File: src/rtl/fixed_point_add_arbiter.sv
// fixed_point_add_arbiter: round-robin arbiter sharing one fixed-point adder among REQUESTERS clients
//
// fixed_point_add (helper): W-bit signed adder, wrapping or saturating.
// fixed_point_add_arbiter ports:
//   clk          rising-edge clock
//   rst_n        asynchronous active-low reset
//   req_valid    per-client request valid
//   req_ready    per-client request accept, at most one bit high
//   req_a/req_b  client k operands in bits [k*W +: W], signed two's complement
//   resp_valid   one-hot response valid, addressed to the issuing client
//   resp_ready   per-client response accept (only the owner's bit matters)
//   resp_result  registered sum on a shared bus
// Optional feature: define FIXED_POINT_ADD_ARBITER_SATURATE_EN to saturate sums
// instead of wrapping.

module fixed_point_add #(
    parameter int INTEGER_PART_WIDTH    = 2,
    parameter int FRACTIONAL_PART_WIDTH = 1,
    localparam int W = INTEGER_PART_WIDTH + FRACTIONAL_PART_WIDTH
) (
    input  logic [W-1:0] a,
    input  logic [W-1:0] b,
    output logic [W-1:0] sum
);
    logic [W-1:0] raw;
    assign raw = a + b;
`ifdef FIXED_POINT_ADD_ARBITER_SATURATE_EN
    logic ovf;
    // overflow only when operands share a sign and the sum flips it
    assign ovf = (a[W-1] == b[W-1]) && (raw[W-1] != a[W-1]);
    assign sum = ovf ? {a[W-1], {(W-1){~a[W-1]}}} : raw;
`else
    assign sum = raw;
`endif
endmodule

module fixed_point_add_arbiter #(
    parameter int INTEGER_PART_WIDTH    = 2,
    parameter int FRACTIONAL_PART_WIDTH = 1,
    parameter int REQUESTERS            = 4,
    localparam int W  = INTEGER_PART_WIDTH + FRACTIONAL_PART_WIDTH,
    localparam int PW = (REQUESTERS > 1) ? $clog2(REQUESTERS) : 1
) (
    input  logic                    clk,
    input  logic                    rst_n,
    input  logic [REQUESTERS-1:0]   req_valid,
    output logic [REQUESTERS-1:0]   req_ready,
    input  logic [REQUESTERS*W-1:0] req_a,
    input  logic [REQUESTERS*W-1:0] req_b,
    output logic [REQUESTERS-1:0]   resp_valid,
    input  logic [REQUESTERS-1:0]   resp_ready,
    output logic [W-1:0]            resp_result
);
    typedef enum logic {IDLE, RESP} state_t;
    state_t state, state_nxt;
    logic [PW-1:0] ptr, owner, g, ptr_nxt;
    logic found, hs, accept;
    logic [W-1:0] sum;
    // first valid requester searching upward from ptr, wrapping
    always_comb begin
        found = 1'b0;
        g = ptr;
        for (int i = 0; i < REQUESTERS; i++) begin
            if (!found && req_valid[(int'(ptr) + i) % REQUESTERS]) begin
                found = 1'b1;
                g = PW'((int'(ptr) + i) % REQUESTERS);
            end
        end
    end
    assign ptr_nxt = (g == PW'(REQUESTERS - 1)) ? '0 : g + 1'b1;
    fixed_point_add #(
        .INTEGER_PART_WIDTH(INTEGER_PART_WIDTH),
        .FRACTIONAL_PART_WIDTH(FRACTIONAL_PART_WIDTH)
    ) u_add (
        .a(req_a[g*W +: W]),
        .b(req_b[g*W +: W]),
        .sum(sum)
    );
    // a held result may be replaced in the same cycle its owner takes it
    always_comb begin
        hs = (state == RESP) && resp_ready[owner];
        accept = found && (state == IDLE || hs);
        req_ready = accept ? REQUESTERS'(1) << g : '0;
        state_nxt = accept ? RESP : (hs ? IDLE : state);
    end
    always_ff @(posedge clk or negedge rst_n) begin
        if (!rst_n) state <= IDLE;
        else state <= state_nxt;
    end
    always_ff @(posedge clk or negedge rst_n) begin
        if (!rst_n) begin
            ptr <= '0;
            owner <= '0;
            resp_valid <= '0;
            resp_result <= '0;
        end else if (accept) begin
            ptr <= ptr_nxt;
            owner <= g;
            resp_valid <= REQUESTERS'(1) << g;
            resp_result <= sum;
        end else if (hs) begin
            resp_valid <= '0;
        end
    end
endmodule

File: config.mk
export PLATFORM = ihp-sg13g2
export DESIGN_NAME = fixed_point_add_arbiter
export DESIGN_NICKNAME = d
export VERILOG_FILES = /design/src/rtl/fixed_point_add_arbiter.sv
export SDC_FILE = /design/constraint.sdc
export NUM_CORES = 1
export LEC_CHECK = 0
export BUFFER_PORTS_ARGS = -buffer_cell sg13g2_buf_4
export CAP_MARGIN = 0
export CORE_AREA = 18 18 81 84
export DETAILED_ROUTE_END_ITERATION = 12
export DIE_AREA = 0 0 99 102
export GPL_ROUTABILITY_DRIVEN = 0
export GPL_TIMING_DRIVEN = 1
export PLACE_DENSITY_LB_ADDON = 0.15
export SYNTH_ARGS = -nofsm -noshare
export SYNTH_HDL_FRONTEND = slang
export SYNTH_HIERARCHICAL = 1
export SYNTH_SLANG_ARGS = --single-unit
File: constraint.sdc
create_clock -name clk -period 1.35 [get_ports clk]
set_input_delay 0.2025 -clock clk [delete_from_list [all_inputs] [get_ports clk]]
set_output_delay 0.2025 -clock clk [all_outputs]
set_load 0.05 [all_outputs]
File: ihp-sg13g2_excerpts/config.mk
# From ihp-sg13g2/config.mk (excerpt)
# The design's config.mk overrides what is set with ?=.
export DONT_USE_CELLS += \
sg13g2_lgcp_1 \
sg13g2_sighold \
sg13g2_slgcp_1 \
sg13g2_dfrbp_2
export IO_PLACER_V ?= Metal2
export IO_PLACER_H ?= Metal3
export CORE_MARGIN ?= 17.5
export PLACE_DENSITY ?= 0.65
export MIN_ROUTING_LAYER    ?= Metal2
export MAX_ROUTING_LAYER    ?= Metal5
File: ihp-sg13g2_excerpts/tech.lef
# From ihp-sg13g2/lef/sg13g2_tech.lef (excerpt)
LAYER Metal1
  TYPE ROUTING ;
  DIRECTION HORIZONTAL ;
  PITCH 0.42 ;
  WIDTH 0.16 ;
END Metal1
LAYER Metal2
  TYPE ROUTING ;
  DIRECTION VERTICAL ;
  PITCH 0.48 ;
  WIDTH 0.20 ;
END Metal2
LAYER Metal3
  TYPE ROUTING ;
  DIRECTION HORIZONTAL ;
  PITCH 0.42 ;
  WIDTH 0.20 ;
END Metal3
LAYER Metal4
  TYPE ROUTING ;
  DIRECTION VERTICAL ;
  PITCH 0.48 ;
  WIDTH 0.20 ;
END Metal4
LAYER Metal5
  TYPE ROUTING ;
  DIRECTION HORIZONTAL ;
  PITCH 0.42 ;
  WIDTH 0.20 ;
END Metal5
# From ihp-sg13g2/lef/sg13g2_stdcell.lef (excerpt)
SITE CoreSite
  CLASS CORE ;
  SIZE 0.48 BY 3.78 ;
END CoreSite
File: ihp-sg13g2_excerpts/setRC.tcl
# From ihp-sg13g2/setRC.tcl (excerpt)
# Resistance in kohm and capacitance in pF, per um of wire. Final timing uses extracted values instead.
set_layer_rc -layer Metal2 -resistance 2.53519E-03 -capacitance 1.69121E-04
set_layer_rc -layer Metal3 -resistance 1.54329E-03 -capacitance 1.82832E-04
set_layer_rc -layer Metal4 -resistance 6.31424E-04 -capacitance 1.66454E-04
set_layer_rc -layer Metal5 -resistance 6.84051E-04 -capacitance 8.57431E-05
set_wire_rc -signal -resistance 2.07259E-03 -capacitance 1.73072E-04
set_wire_rc -clock -resistance 2.48603E-03 -capacitance 1.44812E-04
File: ihp-sg13g2_excerpts/cells.lib
/* Excerpt of the cell library that the flow read, with its values unchanged. It holds, for a
   selection of cell families, the type with the most instances after synthesis of the first run.
   Some cells of the worst setup path after synthesis of the first run are included. Delay tables
   are given for some arcs of that path, cut to the rows and columns near its slews and loads. Where
   several tables fit an arc's edges, the slowest sets its delay; tables that set no delay on this
   path are left out. Everything else is left out. */
/* ihp-sg13g2/lib/sg13g2_stdcell_typ_1p20V_25C.lib */
library (sg13g2_stdcell_typ_1p20V_25C) {
  delay_model : table_lookup;
  capacitive_load_unit (1,pf);
  leakage_power_unit : "1pW";
  time_unit : "1ns";
  voltage_unit : "1V";
  nom_temperature : 25;
  nom_voltage : 1.2;
  operating_conditions (sg13g2_stdcell_typ_1p20V_25C) {
    process : 1;
    temperature : 25;
    voltage : 1.2;
  }
  lu_table_template (TIMING_DELAY_7x7ds1) {
    variable_1 : input_net_transition;
    variable_2 : total_output_net_capacitance;
  }
  cell (sg13g2_buf_4) {
    area : 14.5152;
    pin (X) {
      direction : "output";
      function : "A";
      max_capacitance : 1.2;
      timing () {
        related_pin : "A";
        timing_sense : positive_unate;
        timing_type : combinational;
        cell_rise (TIMING_DELAY_7x7ds1) {
          index_1 ("0.0966, 0.174, 0.3294");
          index_2 ("0.001, 0.0936");
          values ( \
            "0.112562, 0.189354", \
            "0.142069, 0.221334", \
            "0.186016, 0.270647" \
          );
        }
      }
    }
    pin (A) {
      direction : "input";
      capacitance : 0.00370215;
    }
  }
  cell (sg13g2_dfrbpq_1) {
    area : 48.9888;
    cell_leakage_power : 510.516;
    pin (Q) {
      direction : "output";
      function : "IQ";
      max_capacitance : 0.3;
      timing () {
        related_pin : "CLK";
        timing_sense : non_unate;
        timing_type : rising_edge;
        cell_rise (TIMING_DELAY_7x7ds1) {
          index_1 ("0.0186, 0.0966");
          index_2 ("0.001, 0.0234");
          values ( \
            "0.156312, 0.221556", \
            "0.193883, 0.259702" \
          );
        }
      }
    }
    pin (CLK) {
      direction : "input";
      capacitance : 0.00276968;
    }
    pin (D) {
      direction : "input";
      capacitance : 0.00141962;
    }
    pin (RESET_B) {
      direction : "input";
      capacitance : 0.00508666;
    }
    ff (IQ,IQN) {
      clear : "RESET_B'";
      clocked_on : "CLK";
      next_state : "D";
    }
  }
  cell (sg13g2_inv_1) {
    area : 5.4432;
    cell_leakage_power : 63.0032;
    pin (Y) {
      direction : "output";
      function : "!(A)";
      max_capacitance : 0.3;
    }
    pin (A) {
      direction : "input";
      capacitance : 0.00286745;
    }
  }
  cell (sg13g2_mux2_1) {
    area : 18.144;
    pin (X) {
      direction : "output";
      function : "(!S*A0)+(S*A1)";
      max_capacitance : 0.3;
      timing () {
        related_pin : "A1";
        timing_sense : positive_unate;
        timing_type : combinational;
        cell_fall (TIMING_DELAY_7x7ds1) {
          index_1 ("0.0186, 0.0966");
          index_2 ("0.001, 0.0234");
          values ( \
            "0.0969935, 0.171768", \
            "0.128675, 0.204437" \
          );
        }
      }
    }
    pin (A0) {
      direction : "input";
      capacitance : 0.00278055;
    }
    pin (A1) {
      direction : "input";
      capacitance : 0.00288461;
    }
    pin (S) {
      direction : "input";
      capacitance : 0.00505031;
    }
  }
  cell (sg13g2_mux4_1) {
    area : 38.1024;
    cell_leakage_power : 464.975;
    pin (X) {
      direction : "output";
      function : "(A0*(!S0*!S1))+(A1*(S0*!S1))+(A2*(!S0*S1))+(A3*(S0*S1))";
      max_capacitance : 0.3;
    }
    pin (A0) {
      direction : "input";
      capacitance : 0.0027824;
    }
    pin (A1) {
      direction : "input";
      capacitance : 0.00275974;
    }
    pin (A2) {
      direction : "input";
      capacitance : 0.00278105;
    }
    pin (A3) {
      direction : "input";
      capacitance : 0.00284281;
    }
    pin (S0) {
      direction : "input";
      capacitance : 0.00824878;
    }
    pin (S1) {
      direction : "input";
      capacitance : 0.00501805;
    }
  }
  cell (sg13g2_nor2_1) {
    area : 7.2576;
    cell_leakage_power : 82.9235;
    pin (Y) {
      direction : "output";
      function : "!(A+B)";
      max_capacitance : 0.3;
    }
    pin (A) {
      direction : "input";
      capacitance : 0.00304068;
    }
    pin (B) {
      direction : "input";
      capacitance : 0.00291906;
    }
  }
  cell (sg13g2_nor2b_1) {
    area : 9.072;
    pin (Y) {
      direction : "output";
      function : "!(A+!B_N)";
      max_capacitance : 0.3;
      timing () {
        related_pin : "B_N";
        timing_sense : positive_unate;
        timing_type : combinational;
        cell_rise (TIMING_DELAY_7x7ds1) {
          index_1 ("0.0186, 0.0966");
          index_2 ("0.001, 0.0234, 0.039");
          values ( \
            "0.0718906, 0.203199, 0.292994", \
            "0.105429, 0.236985, 0.327056" \
          );
        }
      }
    }
    pin (A) {
      direction : "input";
      capacitance : 0.00292348;
    }
    pin (B_N) {
      direction : "input";
      capacitance : 0.00226593;
    }
  }
  cell (sg13g2_o21ai_1) {
    area : 9.072;
    cell_leakage_power : 126.64;
    pin (Y) {
      direction : "output";
      function : "!((A1+A2)*B1)";
      max_capacitance : 0.3;
      timing () {
        related_pin : "A2";
        timing_sense : negative_unate;
        timing_type : combinational;
        cell_fall (TIMING_DELAY_7x7ds1) {
          index_1 ("0.0186, 0.0966, 0.174");
          index_2 ("0.001, 0.0234");
          values ( \
            "0.0393224, 0.133673", \
            "0.0625656, 0.168741", \
            "0.0752713, 0.197652" \
          );
        }
      }
    }
    pin (A1) {
      direction : "input";
      capacitance : 0.00337155;
    }
    pin (A2) {
      direction : "input";
      capacitance : 0.0033406;
    }
    pin (B1) {
      direction : "input";
      capacitance : 0.00320963;
    }
  }
  cell (sg13g2_xor2_1) {
    area : 14.5152;
    pin (X) {
      direction : "output";
      function : "(A^B)";
      max_capacitance : 0.3;
      timing () {
        related_pin : "A";
        timing_sense : positive_unate;
        timing_type : combinational;
        when : "!B";
        cell_fall (TIMING_DELAY_7x7ds1) {
          index_1 ("0.0186, 0.0966, 0.174");
          index_2 ("0.001, 0.0234, 0.039");
          values ( \
            "0.0876569, 0.14919, 0.184604", \
            "0.116582, 0.179129, 0.214719", \
            "0.136023, 0.200303, 0.236138" \
          );
        }
      }
    }
    pin (A) {
      direction : "input";
      capacitance : 0.00574527;
    }
    pin (B) {
      direction : "input";
      capacitance : 0.00513561;
    }
  }
}
=== Word level (Yosys, flattened, before mapping) ===
Cells that the tools add are included.

* Add/subtract/negate cells: 5
* Multipliers: 1
* Magnitude comparators: 5
* Equality and inequality tests: 1
* Shift operators: 3
* Muxes and demuxes: 26
* Bitwise gates (word level): 4
* Reduce and logical (&&, ||, !) cells: 13

{| class="wikitable"
|+ Operators with widths
! operator !! number
|-
| $shiftx 12x5->3 || 2
|-
| $mux 1 || 14
|-
| $lt 3x4->1 const B || 3
|-
| $mux 4 || 3
|-
| $bmux 1 s2 || 5
|-
| $mux 2 || 4
|-
| $lt 2x3->1 const B || 2
|-
| $reduce_or 2->1 || 3
|-
| $logic_and 1x1->1 || 5
|-
| $add 2x1->2 const B || 2
|-
| $add 2x2->2 const B || 2
|-
| $mul 2x2->4 const B || 1
|-
| $shl 1x2->4 const A || 1
|-
| $add 3x3->3 || 1
|-
| $and 1x1->1 const A || 3
|-
| $logic_not 1->1 || 3
|-
| $eq 2x2->1 const B || 1
|-
| $reduce_bool 2->1 || 1
|-
| $logic_or 1x1->1 || 1
|-
| $not 1->1 || 1
|}

* Register bits after elaboration: 12
* Input bits: 34
* Output and inout port bits: 11
* Logic and storage cells: 63

=== Depth between registers and ports, before layout ===
Gate-level depths: netlist of the first run.

* Depth in word-level cells: 17
* Depth in mapped cells: 10
* Mapped depth without buffers: 8

=== By module ===
The synthesis of the first run kept the hierarchy.

{| class="wikitable"
|+ By module, submodules not included
! module !! instances !! cells each !! area an instance (um^2) !! sequential area each (um^2)
|-
| fixed_point_add_arbiter || 1 || 78 || 1476.7 || 587.9
|-
| fixed_point_add || 1 || 9 || 119.8 || 0.0
|}

=== Worst setup path before layout of the first run ===
OpenSTA, ideal clock, no wires.

* Path kind: flip-flop to flip-flop
* Start: register ptr[0]
* End: register resp_result[1]
* Setup time: 123 ps
* Arrival: 1301 ps
* Required time: 1227 ps
* Setup slack: -74 ps
* Stages on the path, launching flop included: 10
* Buffers on the path: 2
* Period minus slack after synthesis: 1424 ps
* Path through: dfrbpq_1 nor2b_1 o21ai_1 a221oi_1 buf_4 buf_16 mux4_1 xor2_1 xnor2_1 mux2_1

* Word-level cells in the longest chain between the ends: 15
* Elaborated cells on any way between the ends: 32
* Classes of those cells: 4 x add/sub; 1 x mul; 2 x shift; 18 x mux; 7 x reduce/logical

{| class="wikitable"
|+ RTL lines
! what !! RTL line !! RTL
|-
| start: declaration || 56 || <nowiki>logic [PW-1:0] ptr, owner, g, ptr_nxt;</nowiki>
|-
| start signal: assignment || 97 || <nowiki>ptr <= ptr_nxt;</nowiki>
|-
| $add 2x1->2 / $bmux 1 s2 (equally long branches) || 64, 66 ||
|-
| $bmux 1 s2 / $mux 1 (equally long branches) || 64 || <nowiki>if (!found && req_valid[(int'(ptr) + i) % REQUESTERS]) begin</nowiki>
|-
| $mux 1 (not written as such) || 64 ||
|-
| $mux 1 (not written as such) / $logic_not 1->1 (equally long branches) || 64 ||
|-
| $logic_and 1x1->1 || 64 ||
|-
| $mux 1 || 64 ||
|-
| $logic_not 1->1 || 64 ||
|-
| $logic_and 1x1->1 || 64 ||
|-
| $mux 1 || 64 ||
|-
| $logic_not 1->1 || 64 ||
|-
| $logic_and 1x1->1 || 64 ||
|-
| $mux 2 * || 64 ||
|-
| $mul 2x2->4 * || 75, 76 ||
|-
| $shiftx 12x5->3, on equally long branches || 75, 76 ||
|-
| $add 3x3->3 * || 26 || <nowiki>assign raw = a + b;</nowiki>
|-
| via sum[1] || 58 || <nowiki>logic [W-1:0] sum;</nowiki>
|-
| end signal: assignment || 100 || <nowiki>resp_result <= sum;</nowiki>
|-
| end: declaration || 52 || <nowiki>output logic [W-1:0] resp_result</nowiki>
|}

Mark *: on every way through the listed nets, which the timed path passes. The rest lies on a longest branch. The select of a mux whose other input is x is not followed.
A chain may end at the register's enable or synchronous reset.

=== Worst setup path after layout of the first run ===
* Start: register ptr[0]
* End: register resp_result[2]

The elaborated chain is that of the path after synthesis.

=== Cells and area after synthesis of the first run, for the excerpt's cell types ===
{| class="wikitable"
|+ Cells by type
! library cell !! number !! total area (um^2)
|-
| dfrbpq_1 || 12 || 587.9
|-
| o21ai_1 || 8 || 72.6
|-
| mux4_1 || 7 || 266.7
|-
| nor2_1 || 7 || 50.8
|-
| inv_1 || 7 || 38.1
|-
| nor2b_1 || 6 || 54.4
|-
| mux2_1 || 3 || 54.4
|-
| buf_4 || 2 || 29.0
|-
| xor2_1 || 2 || 29.0
|-
| types not in the excerpt (15) || 33 || 413.5
|-
| total || 87 || 1596.4
|}

=== Cell delays on the worst setup path before layout of the first run ===
OpenSTA, ideal clock, no wires.

* Path kind: flip-flop to flip-flop
* Launch clock arrival: 0.0000 ns

{| class="wikitable"
|+ Arcs
! library cell !! pins !! transitions !! slew at the input (ns) !! load capacitance (pF) !! arc delay (ns) !! arrival at the output (ns)
|-
| dfrbpq_1 || CLK -> Q || rise -> rise || 0.0000 || 0.0146 || 0.1868 || 0.1868
|-
| nor2b_1 || B_N -> Y || rise -> rise || 0.0692 || 0.0035 || 0.1085 || 0.2953
|-
| o21ai_1 || A2 -> Y || rise -> fall || 0.0486 || 0.0029 || 0.0568 || 0.3521
|-
| a221oi_1 || B1 -> Y || fall -> rise || 0.0358 || 0.0039 || 0.1270 || 0.4792
|-
| buf_4 || A -> X || rise -> rise || 0.1179 || 0.0393 || 0.1528 || 0.6319
|-
| buf_16 || A -> X || rise -> rise || 0.0587 || 0.0484 || 0.0848 || 0.7167
|-
| mux4_1 || S0 -> X || rise -> fall || 0.0277 || 0.0170 || 0.2574 || 0.9740
|-
| xor2_1 || A -> X || fall -> fall || 0.0814 || 0.0051 || 0.1222 || 1.0963
|-
| xnor2_1 || B -> Y || fall -> fall || 0.0616 || 0.0028 || 0.0972 || 1.1935
|-
| mux2_1 || A1 -> X || fall -> fall || 0.0408 || 0.0014 || 0.1074 || 1.3010
|}

* Arrival: 1.3010 ns
* Required time: 1.2266 ns
* Setup slack: -0.0743 ns

==> results.py, run 1 <==
metrics = {
    "critical_path": {
        "cpLargestDelayFamily": "multiplexers",
        "critPathSlowestCell": "mux4_1",
        "reg2reg_to": "resp_result[2]",
        "ff2ff_path_depth": 9,
        "crit_path_start_kind": "flop",
        "critPathMaxStageDelay_ps": 220,
        "critical_path_class": "reg -> reg",
        "ff2ff_setup_slack_ps": -90,
        "critical_path.endpoint_type": "flop",
        "crit_path_max_fanout": 5,
        "path_cells": "nor2b_2 -> o21ai_1 -> a221oi_1 -> buf_8 -> buf_8 -> mux4_1 -> xnor2_1 -> xnor2_1 -> mux2_1",
        "regToRegStartpoint": "ptr[0]",
        "arrival_ps": 1500,
        "path_buf_inv": 2,
        "worst_ep_required_time_ps": 1410,
    },
    "synth": {
        "synth.distinct_cells": 24,
        "synth_cells": 87,
        "ys_seq_area_frac": 0.368,
        "synth_ff_type": "dfrbpq_1",
        "syn_nets": 121,
        "yosysTopAreaCell": "dfrbpq_1",
        "synth.area.top_cells": "dfrbpq_1, mux4_1, o21ai_1, a22oi_1, xnor2_1",
        "post_synth.cell_area_avg_um2": 18.4,
        "yosysTopAreaCellShare": 0.368,
        "yosys_warnings": 4,
        "ys_ff_latch": 12,
        "synth_area_um2": 1600,
    },
    "power": {
        "p_per_area_nw_per_um2": 943,
        "p_leak_nw": 113,
        "vdd_drop_max_mv": 9.48,
    },
    "drt": {
        "avgViaCountPerCell": 5.06,
        "drtIter0Drc": 22,
        "ant_nets": 0,
        "totalWireLength_mm": 3.65,
        "vias": 819,
        "firstDrtPassIters": 3,
        "drc_errors": 0,
        "wire_per_inst_um": 22.5,
    },
    "timing": {
        "finClkSkew_ps": 1.65,
        "slew_viol_final": 0,
        "setup_ws_ps": -87.0,
        "finalSetupViolations": 7,
        "fin_crit_ps": 1440,
        "rsz0062_at_grt": "yes",
        "post-route-period-util": 1.06,
        "slew_headroom": 0.924,
        "tns_ps": -291,
        "timing.hold.ws_ps": 228,
        "finalHoldViolations": 0,
        "drv_fanout": 0,
        "fmax_ghz": 0.696,
        "worst_slew_pin_slew_ps": 191,
    },
    "clocking": {
        "clk_latency_ps": 170,
        "root_buffer": "buf_2",
        "cts_tree": "built",
        "cts_made_buffers": 3,
        "clock_path_buffers": 2,
        "htreeDepth": 1,
        "clk_pin_slew_ps": 70,
        "postCtsHoldBufs": 0,
        "cts.sinks": 12,
    },
    "global_routing": {
        "antenna_found_initial": 0,
        "grt_max_degree": 8,
        "gr-total-overflow": 0,
        "grt_pass1_vias": 930,
        "grt_pass1_wl_mm": 5.95,
        "grt_use_total": 0.0526,
    },
    "flow_run": {
        "drv_cap": 0,
    },
    "place": {
        "placedCellCount": 150,
        "dpl.hpwl_mm": 3.06,
        "io_buffers": 44,
    },
    "floorplan": {
        "ioPinCount": 45,
        "core_area_um2": 4010,
        "rows": 17,
        "dieArea_um2": 10100,
        "die_y_um": 102,
        "die_x_um": 99,
        "start_util": 0.398,
        "tap_cells": 0,
    },
    "cells_and_area": {
        "layout_commonest_cell": "buf_4",
        "final_cell_mix": "buf_4, buf_1, buf_8",
        "antenna_cells": 0,
        "fin_util": 0.662,
        "fill_cells": 193,
        "area_delta_synth_final_pct": 66.4,
        "final_cell_count_no_fill": 162,
        "drive_gt1_frac": 0.475,
        "nets": 197,
    },
    "worst_hold_path": {
        "hp-class": "in -> async",
    },
    "status": {
        "violations": "negative setup slack",
        "status": "finished with violations",
    },
}
==> final cells by class <==
class	instances	area (um2)	share of cell area
inverters	7	38.1	0.0143
repair buffers	75	1100	0.413
multi-input cells	64	896	0.337
clock buffers	4	34.5	0.0130
flip-flops and latches	12	591	0.223
==> worst max path at each step <==
| stage | startpoint | endpoint | slack, ps | depth (start not counted) |
|---|---|---|---|---|
| 5_1_grt | ptr[0] | resp_result[2] | -180 | 9 |
| 6_report | ptr[0] | resp_result[2] | -90 | 9 |
| 3_5_place_dp | req_valid[3] | resp_result[1] | -140 | 9 |
| 2_1_floorplan | ptr[0] | resp_result[1] | -60 | 9 |
| 4_1_cts | ptr[0] | resp_result[2] | -80 | 9 |
| 3_3_place_gp | req_valid[3] | resp_result[1] | -110 | 9 |
==> synthesized netlist by cell type, types with 2 or more instances <==
master	count
a21oi_1	3
a22oi_1	6
buf_4	2
dfrbpq_1	12
inv_1	7
mux2_1	3
mux4_1	7
nand2_1	2
nand2_2	3
nand2b_1	4
nor2_1	7
nor2_2	2
nor2b_1	6
o21ai_1	8
or2_2	2
xnor2_1	4
xor2_1	2
==> logic make-up after synthesis <==
family | Yosys count | share of synthesized area
AOI/OAI and AO/OA | 19 | 0.121
xor gates and xnor gates | 6 | 0.0546
buffers and inverters | 11 | 0.0852
DFF | 12 | 0.368
muxes | 10 | 0.201
and+or+nand+nor | 29 | 0.169
==> timing repair <==
| item | CTS | global route |
|---|---|---|
| endpoints found under the setup margin | 7 | 7 |
| endpoints found under the hold margin | 0 | 0 |
| pin swaps | 9 | 3 |
| resized for setup | 24 | 4 |
| setup buffers | 6 | 2 |
==> power by group <==
part           switching, mW  internal, mW
registers             0.0652         0.697
logic                  0.683         0.934
clock network         0.0720        0.0527
==> per-stage QoR <==
stage	setup WS [ps]	power (mW)	instance area, um2
floorplan	-59.2	1.72	1600
global placement	-108	2.04	2340
detailed placement	-138	2.07	2340
CTS	-76.1	2.44	2590
global route	-180	2.65	2660
finish	-87.0	2.50	2660
==> sequential cells by signal, summed over array words and instances (netlist names) <==
signal,cells
resp_valid,4
resp_result,3
owner,2
ptr,2
state,1
==> worst reg2reg max path, stage by stage, from the launching register on <==
cell	delay (ps)
dfrbpq_2	210
nor2b_2	100
o21ai_1	60
a221oi_1	180
buf_8	150
buf_8	80
mux4_1	220
xnor2_1	120
xnor2_1	110
mux2_1	110
==> metal layers <==
metal / vias to the layer above / GRT usage / wire (um)
Metal1: 475 / - / -
Metal2: 342 / 0.138 / 2090
Metal3: 2 / 0.0784 / 1550
Metal4: 0 / 0 / 6
Metal5: - / 0 / 0
(Power assumes the default switching activity.)
==> inputs of run 2 (changes only) <==
- CELL_PAD_IN_SITES_DETAIL_PLACEMENT: default -> 1
- CELL_PAD_IN_SITES_GLOBAL_PLACEMENT: default -> 1
- CORE_AREA: 18 18 81 84 -> default
- CORE_UTILIZATION: default -> 33
- DIE_AREA: 0 0 99 102 -> default
==> results.py, run 2 (same netlist as run 1, synthesis figures left out) <==
metrics = {
    "place": {
        "placedCellCount": 152,
        "pre_cts_ws_ps": -156,
        "dpl.hpwl_mm": 3.34,
        "placed_area_um2": 2350,
        "io_buffers": 44,
    },
    "cells_and_area": {
        "layout_commonest_cell": "buf_4",
        "final_cell_count_no_fill": 162,
        "final_cell_mix": "buf_4, buf_1, dfrbpq_1",
        "antenna_cells": 0,
        "drive_gt1_frac": 0.444,
        "fill_cells": 321,
        "largest_reg_flops": 4,
        "area_delta_synth_final_pct": 61.8,
        "largest-register": "resp_valid",
        "final_area_um2": 2580,
        "nets": 197,
        "largest_registers": "resp_valid (4), resp_result (3)",
    },
    "clocking": {
        "cts.sinks": 12,
        "clk_latency_ps": 170,
        "root_buffer": "buf_2",
        "htreeDepth": 1,
        "clock_path_buffers": 2,
        "cts_tree": "built",
        "clk_pin_slew_ps": 70,
        "cts_made_buffers": 3,
    },
    "timing": {
        "setup_ws_ps": -132,
        "finalSetupViolations": 7,
        "timing.hold.ws_ps": 225,
        "slew_headroom": 0.915,
        "post-route-period-util": 1.10,
        "drv_fanout": 0,
        "fin_crit_ps": 1480,
        "finalHoldViolations": 0,
        "slew_viol_final": 0,
        "fmax_ghz": 0.675,
        "worst_slew_pin_slew_ps": 213,
        "finClkSkew_ps": 5.76,
        "rsz0062_at_grt": "yes",
    },
    "power": {
        "p_leak_nw": 140,
        "p_per_area_nw_per_um2": 933,
        "vdd_drop_max_mv": 10.1,
    },
    "drt": {
        "firstDrtPassIters": 5,
        "totalWireLength_mm": 3.95,
        "wire_per_inst_um": 24.4,
        "vias": 850,
        "avgViaCountPerCell": 5.25,
        "ant_nets": 0,
        "drc_errors": 0,
        "drtIter0Drc": 19,
    },
    "floorplan": {
        "die_x_um": 105,
        "rows": 18,
        "tap_cells": 0,
        "dieArea_um2": 10900,
        "die_y_um": 105,
        "ioPinCount": 45,
        "start_util": 0.340,
        "core_area_um2": 4700,
    },
    "status": {
        "status": "finished with violations",
        "violations": "negative setup slack",
    },
    "critical_path": {
        "critical_path_class": "reg -> reg",
        "crit_path_max_fanout": 3,
        "arrival_ps": 1550,
        "critical_path.endpoint_type": "flop",
        "worst_ep_required_time_ps": 1420,
        "crit_path_start_kind": "flop",
    },
    "global_routing": {
        "antenna_found_initial": 0,
        "grt_pass1_vias": 936,
        "gr-total-overflow": 0,
        "grt_use_total": 0.0518,
        "grt_max_degree": 8,
        "grt_pass1_wl_mm": 6.23,
    },
    "flow_run": {
        "drv_cap": 0,
    },
    "worst_hold_path": {
        "hp-class": "in -> async",
    },
}
run 2: cell count changes in the layout (fill, tap and decap cells not counted):
cell and delta:
buf_4 +1, a21oi_1 +1, a21oi_2 -1, buf_16 -1, buf_2 -2, buf_8 -2, buf_1 +4
run 2: final cells by class:
cell class	instances	area [um2]	share of cell area
Multi-Input combinational cell	64	891	0.345
Sequential cell	12	591	0.229
Clock buffer	4	34.5	0.0133
Timing Repair Buffer	75	1030	0.398
Inverter	7	38.1	0.0147
run 2: what timing repair did:
action,in CTS,in global routing
pin swaps,6,7
hold buffers,0,0
gates resized for setup,15,3
endpoints found under the setup margin,7,7
setup buffers,5,1
gates cloned,0,0
run 2: final timing paths:
| path | from | endpoint | slack [ps] | cells after the start |
|---|---|---|---|---|
| min | rst_n | resp_valid[1] | 220 | 1 |
| max | ptr[0] | resp_result[1] | -130 | 9 |
| min in group clk | owner[1] | owner[1] | 320 | 2 |
| min reg2reg | owner[1] | owner[1] | 320 | 2 |
| max in group asynchronous | rst_n | ptr[1] | 840 | 2 |
| max reg2reg | ptr[0] | resp_result[1] | -130 | 9 |
run 2: critical path, stage by stage, from the launching register on:
cell and delay [ps]:
dfrbpq_2 210, buf_2 80, o21ai_1 70, a221oi_1 210, buf_8 140, buf_16 70
mux4_1 270, xor2_1 130, xnor2_1 110, mux2_1 110
run 2: per-stage QoR:
step | power, mW | TNS, ps | util
after global routing | 2.55 | -1070 | 0.549
after CTS | 2.39 | -642 | 0.542
after global placement | 2.06 | -551 | 0.500
after floorplan | 1.72 | -94.7 | -
after detailed placement | 2.08 | -785 | 0.500
final | 2.41 | -585 | 0.549
run 2: power by group:
group          switching (mW)  internal (mW)
clock network          0.0743         0.0528
registers              0.0675          0.697
logic                   0.666          0.854
total                   0.807           1.60
run 2: layer usage:
layer | vias up | global-route usage | wire (um)
Metal2 | 365 | 0.143 | 2230
Metal1 | 475 | - | -
Metal4 | 0 | 0 | 20
Metal3 | 10 | 0.0735 | 1700
Metal5 | - | 0 | 0
==> inputs of run 3 (changes only) <==
- CORE_UTILIZATION: 33 -> 40
- MAX_ROUTING_LAYER: default -> Metal4
- clock period: 1.35 -> 1.75 ns (I/O delays scaled with it)
==> results.py, run 3 (same netlist as run 1, synthesis figures left out) <==
metrics = {
    "status": {
        "status": "completed",
    },
    "cells_and_area": {
        "antenna_cells": 0,
        "largest_reg_flops": 4,
        "nets": 174,
        "multi_input_area_um2": 873,
        "final_cell_mix": "buf_4, dfrbpq_1, o21ai_1",
        "largest-register": "resp_valid",
        "final_area_um2": 2240,
        "largest_registers": "resp_valid (4), resp_result (3)",
        "fill_cells": 254,
        "layout_commonest_cell": "buf_4",
        "drive_gt1_frac": 0.449,
        "seqCellArea_um2": 590,
        "area_delta_synth_final_pct": 40.5,
        "fin_util": 0.590,
    },
    "drt": {
        "vias": 798,
        "totalWireLength_mm": 3.89,
        "wl_metal2_mm": 2.14,
        "ant_nets": 0,
        "wl_metal3_mm": 1.71,
        "drc_errors": 0,
        "drtIter0Drc": 33,
        "firstDrtPassIters": 3,
        "avgViaCountPerCell": 5.78,
        "wl_metal4_um": 31,
        "wire_per_inst_um": 28.2,
    },
    "floorplan": {
        "core_area_um2": 3800,
        "start_util": 0.420,
        "ioPinCount": 45,
        "dieArea_um2": 9640,
        "rows": 16,
        "die_y_um": 98.2,
        "tap_cells": 0,
        "die_x_um": 98.2,
    },
    "timing": {
        "post-route-period-util": 0.918,
        "fin_crit_ps": 1610,
        "rsz0062_at_grt": "no",
        "timing.hold.ws_ps": 298,
        "finClkSkew_ps": 2.88,
        "drv_fanout": 0,
        "finalSetupViolations": 0,
        "tns_ps": 0,
        "slew_headroom": 0.930,
        "setup_ws_ps": 143,
        "fmax_ghz": 0.622,
        "worst_slew_pin_slew_ps": 176,
        "finalHoldViolations": 0,
        "slew_viol_final": 0,
    },
    "critical_path": {
        "critical_path.endpoint_type": "output port",
        "arrival_ps": 1340,
        "worst_ep_required_time_ps": 1490,
        "ff2ff_path_depth": 9,
        "crit_path_max_fanout": 7,
        "crit_path_start_kind": "flop",
        "critical_path_class": "reg -> out",
    },
    "global_routing": {
        "grt_pass1_vias": 896,
        "gr-total-overflow": 0,
        "top_usage_layer": "Metal2",
        "grtUsagemetal2": 0.151,
        "antenna_found_initial": 0,
        "grt_pass1_wl_mm": 6.03,
        "metal3_usage": 0.0905,
        "grt_use_total": 0.0817,
        "grt_max_degree": 8,
        "grt_use_metal4": 0,
    },
    "place": {
        "placed_area_um2": 2200,
        "dpl.hpwl_mm": 3.43,
        "io_buffers": 44,
        "pre_cts_ws_ps": 126,
    },
    "clocking": {
        "cts_made_buffers": 3,
        "cts_tree": "built",
        "clk_latency_ps": 170,
        "htreeDepth": 1,
        "postCtsHoldBufs": 0,
        "cts.sinks": 12,
        "clock_path_buffers": 2,
        "clk_pin_slew_ps": 70,
        "root_buffer": "buf_2",
    },
    "power": {
        "p_leak_nw": 103,
        "p_per_area_nw_per_um2": 722,
        "vdd_drop_max_mv": 3.79,
    },
    "worst_hold_path": {
        "hp-class": "in -> async",
    },
    "flow_run": {
        "drv_cap": 0,
    },
}
## run 3: report_power, final
part / internal, mW / switching, mW
combinational: 0.475 / 0.462
sequential: 0.536 / 0.0578
clock: 0.0343 / 0.0542
total: 1.04 / 0.574
## run 3: critical path, stage by stage, from the launching register on
cell and delay [ps]:
dfrbpq_2 220, nand2b_1 100, nor2b_1 80, a22oi_1 90
buf_4 150, buf_2 130, nand2_1 120, nor2_1 120
buf_4 160
## run 3: path summary, 6_finish.rpt
| path | from | end | slack [ps] |
|---|---|---|---|
| setup / recovery | ptr[0] | req_ready[2] | 140 |
| hold / removal | rst_n | resp_valid[2] | 300 |
| setup reg to reg | ptr[0] | resp_result[2] | 280 |
| hold reg to reg | owner[1] | owner[1] | 320 |
| max in group asynchronous | rst_n | owner[0] | 1210 |
| min in group clk | owner[1] | owner[1] | 320 |
## run 3: final cells by class
cell class / count / area share
Clock buffer: 3 / 0.0121
Inverter: 7 / 0.0170
Multi-Input combinational cell: 64 / 0.389
Sequential cell: 12 / 0.263
Timing Repair Buffer: 52 / 0.319
## run 3: metal layers
| layer | vias to the layer above | part of all wire |
|---|---|---|
| Metal1 | 426 | - |
| Metal2 | 364 | 0.55 |
| Metal3 | 8 | 0.44 |
| Metal4 | 0 | 0.0080 |
| Metal5 | - | 0 |
## run 3: what timing repair did
| item | CTS | global route |
|---|---|---|
| gates resized for setup | 0 | 4 |
| setup endpoints to repair | 0 | 4 |
| setup buffers | 0 | 0 |
## run 3: metrics by stage
stage	total power [mW]	std cells
2_1_floorplan	1.32	87
3_3_place_gp	1.51	135
3_5_place_dp	1.54	135
4_1_cts	1.63	138
5_1_grt	1.72	138
6_report	1.62	138
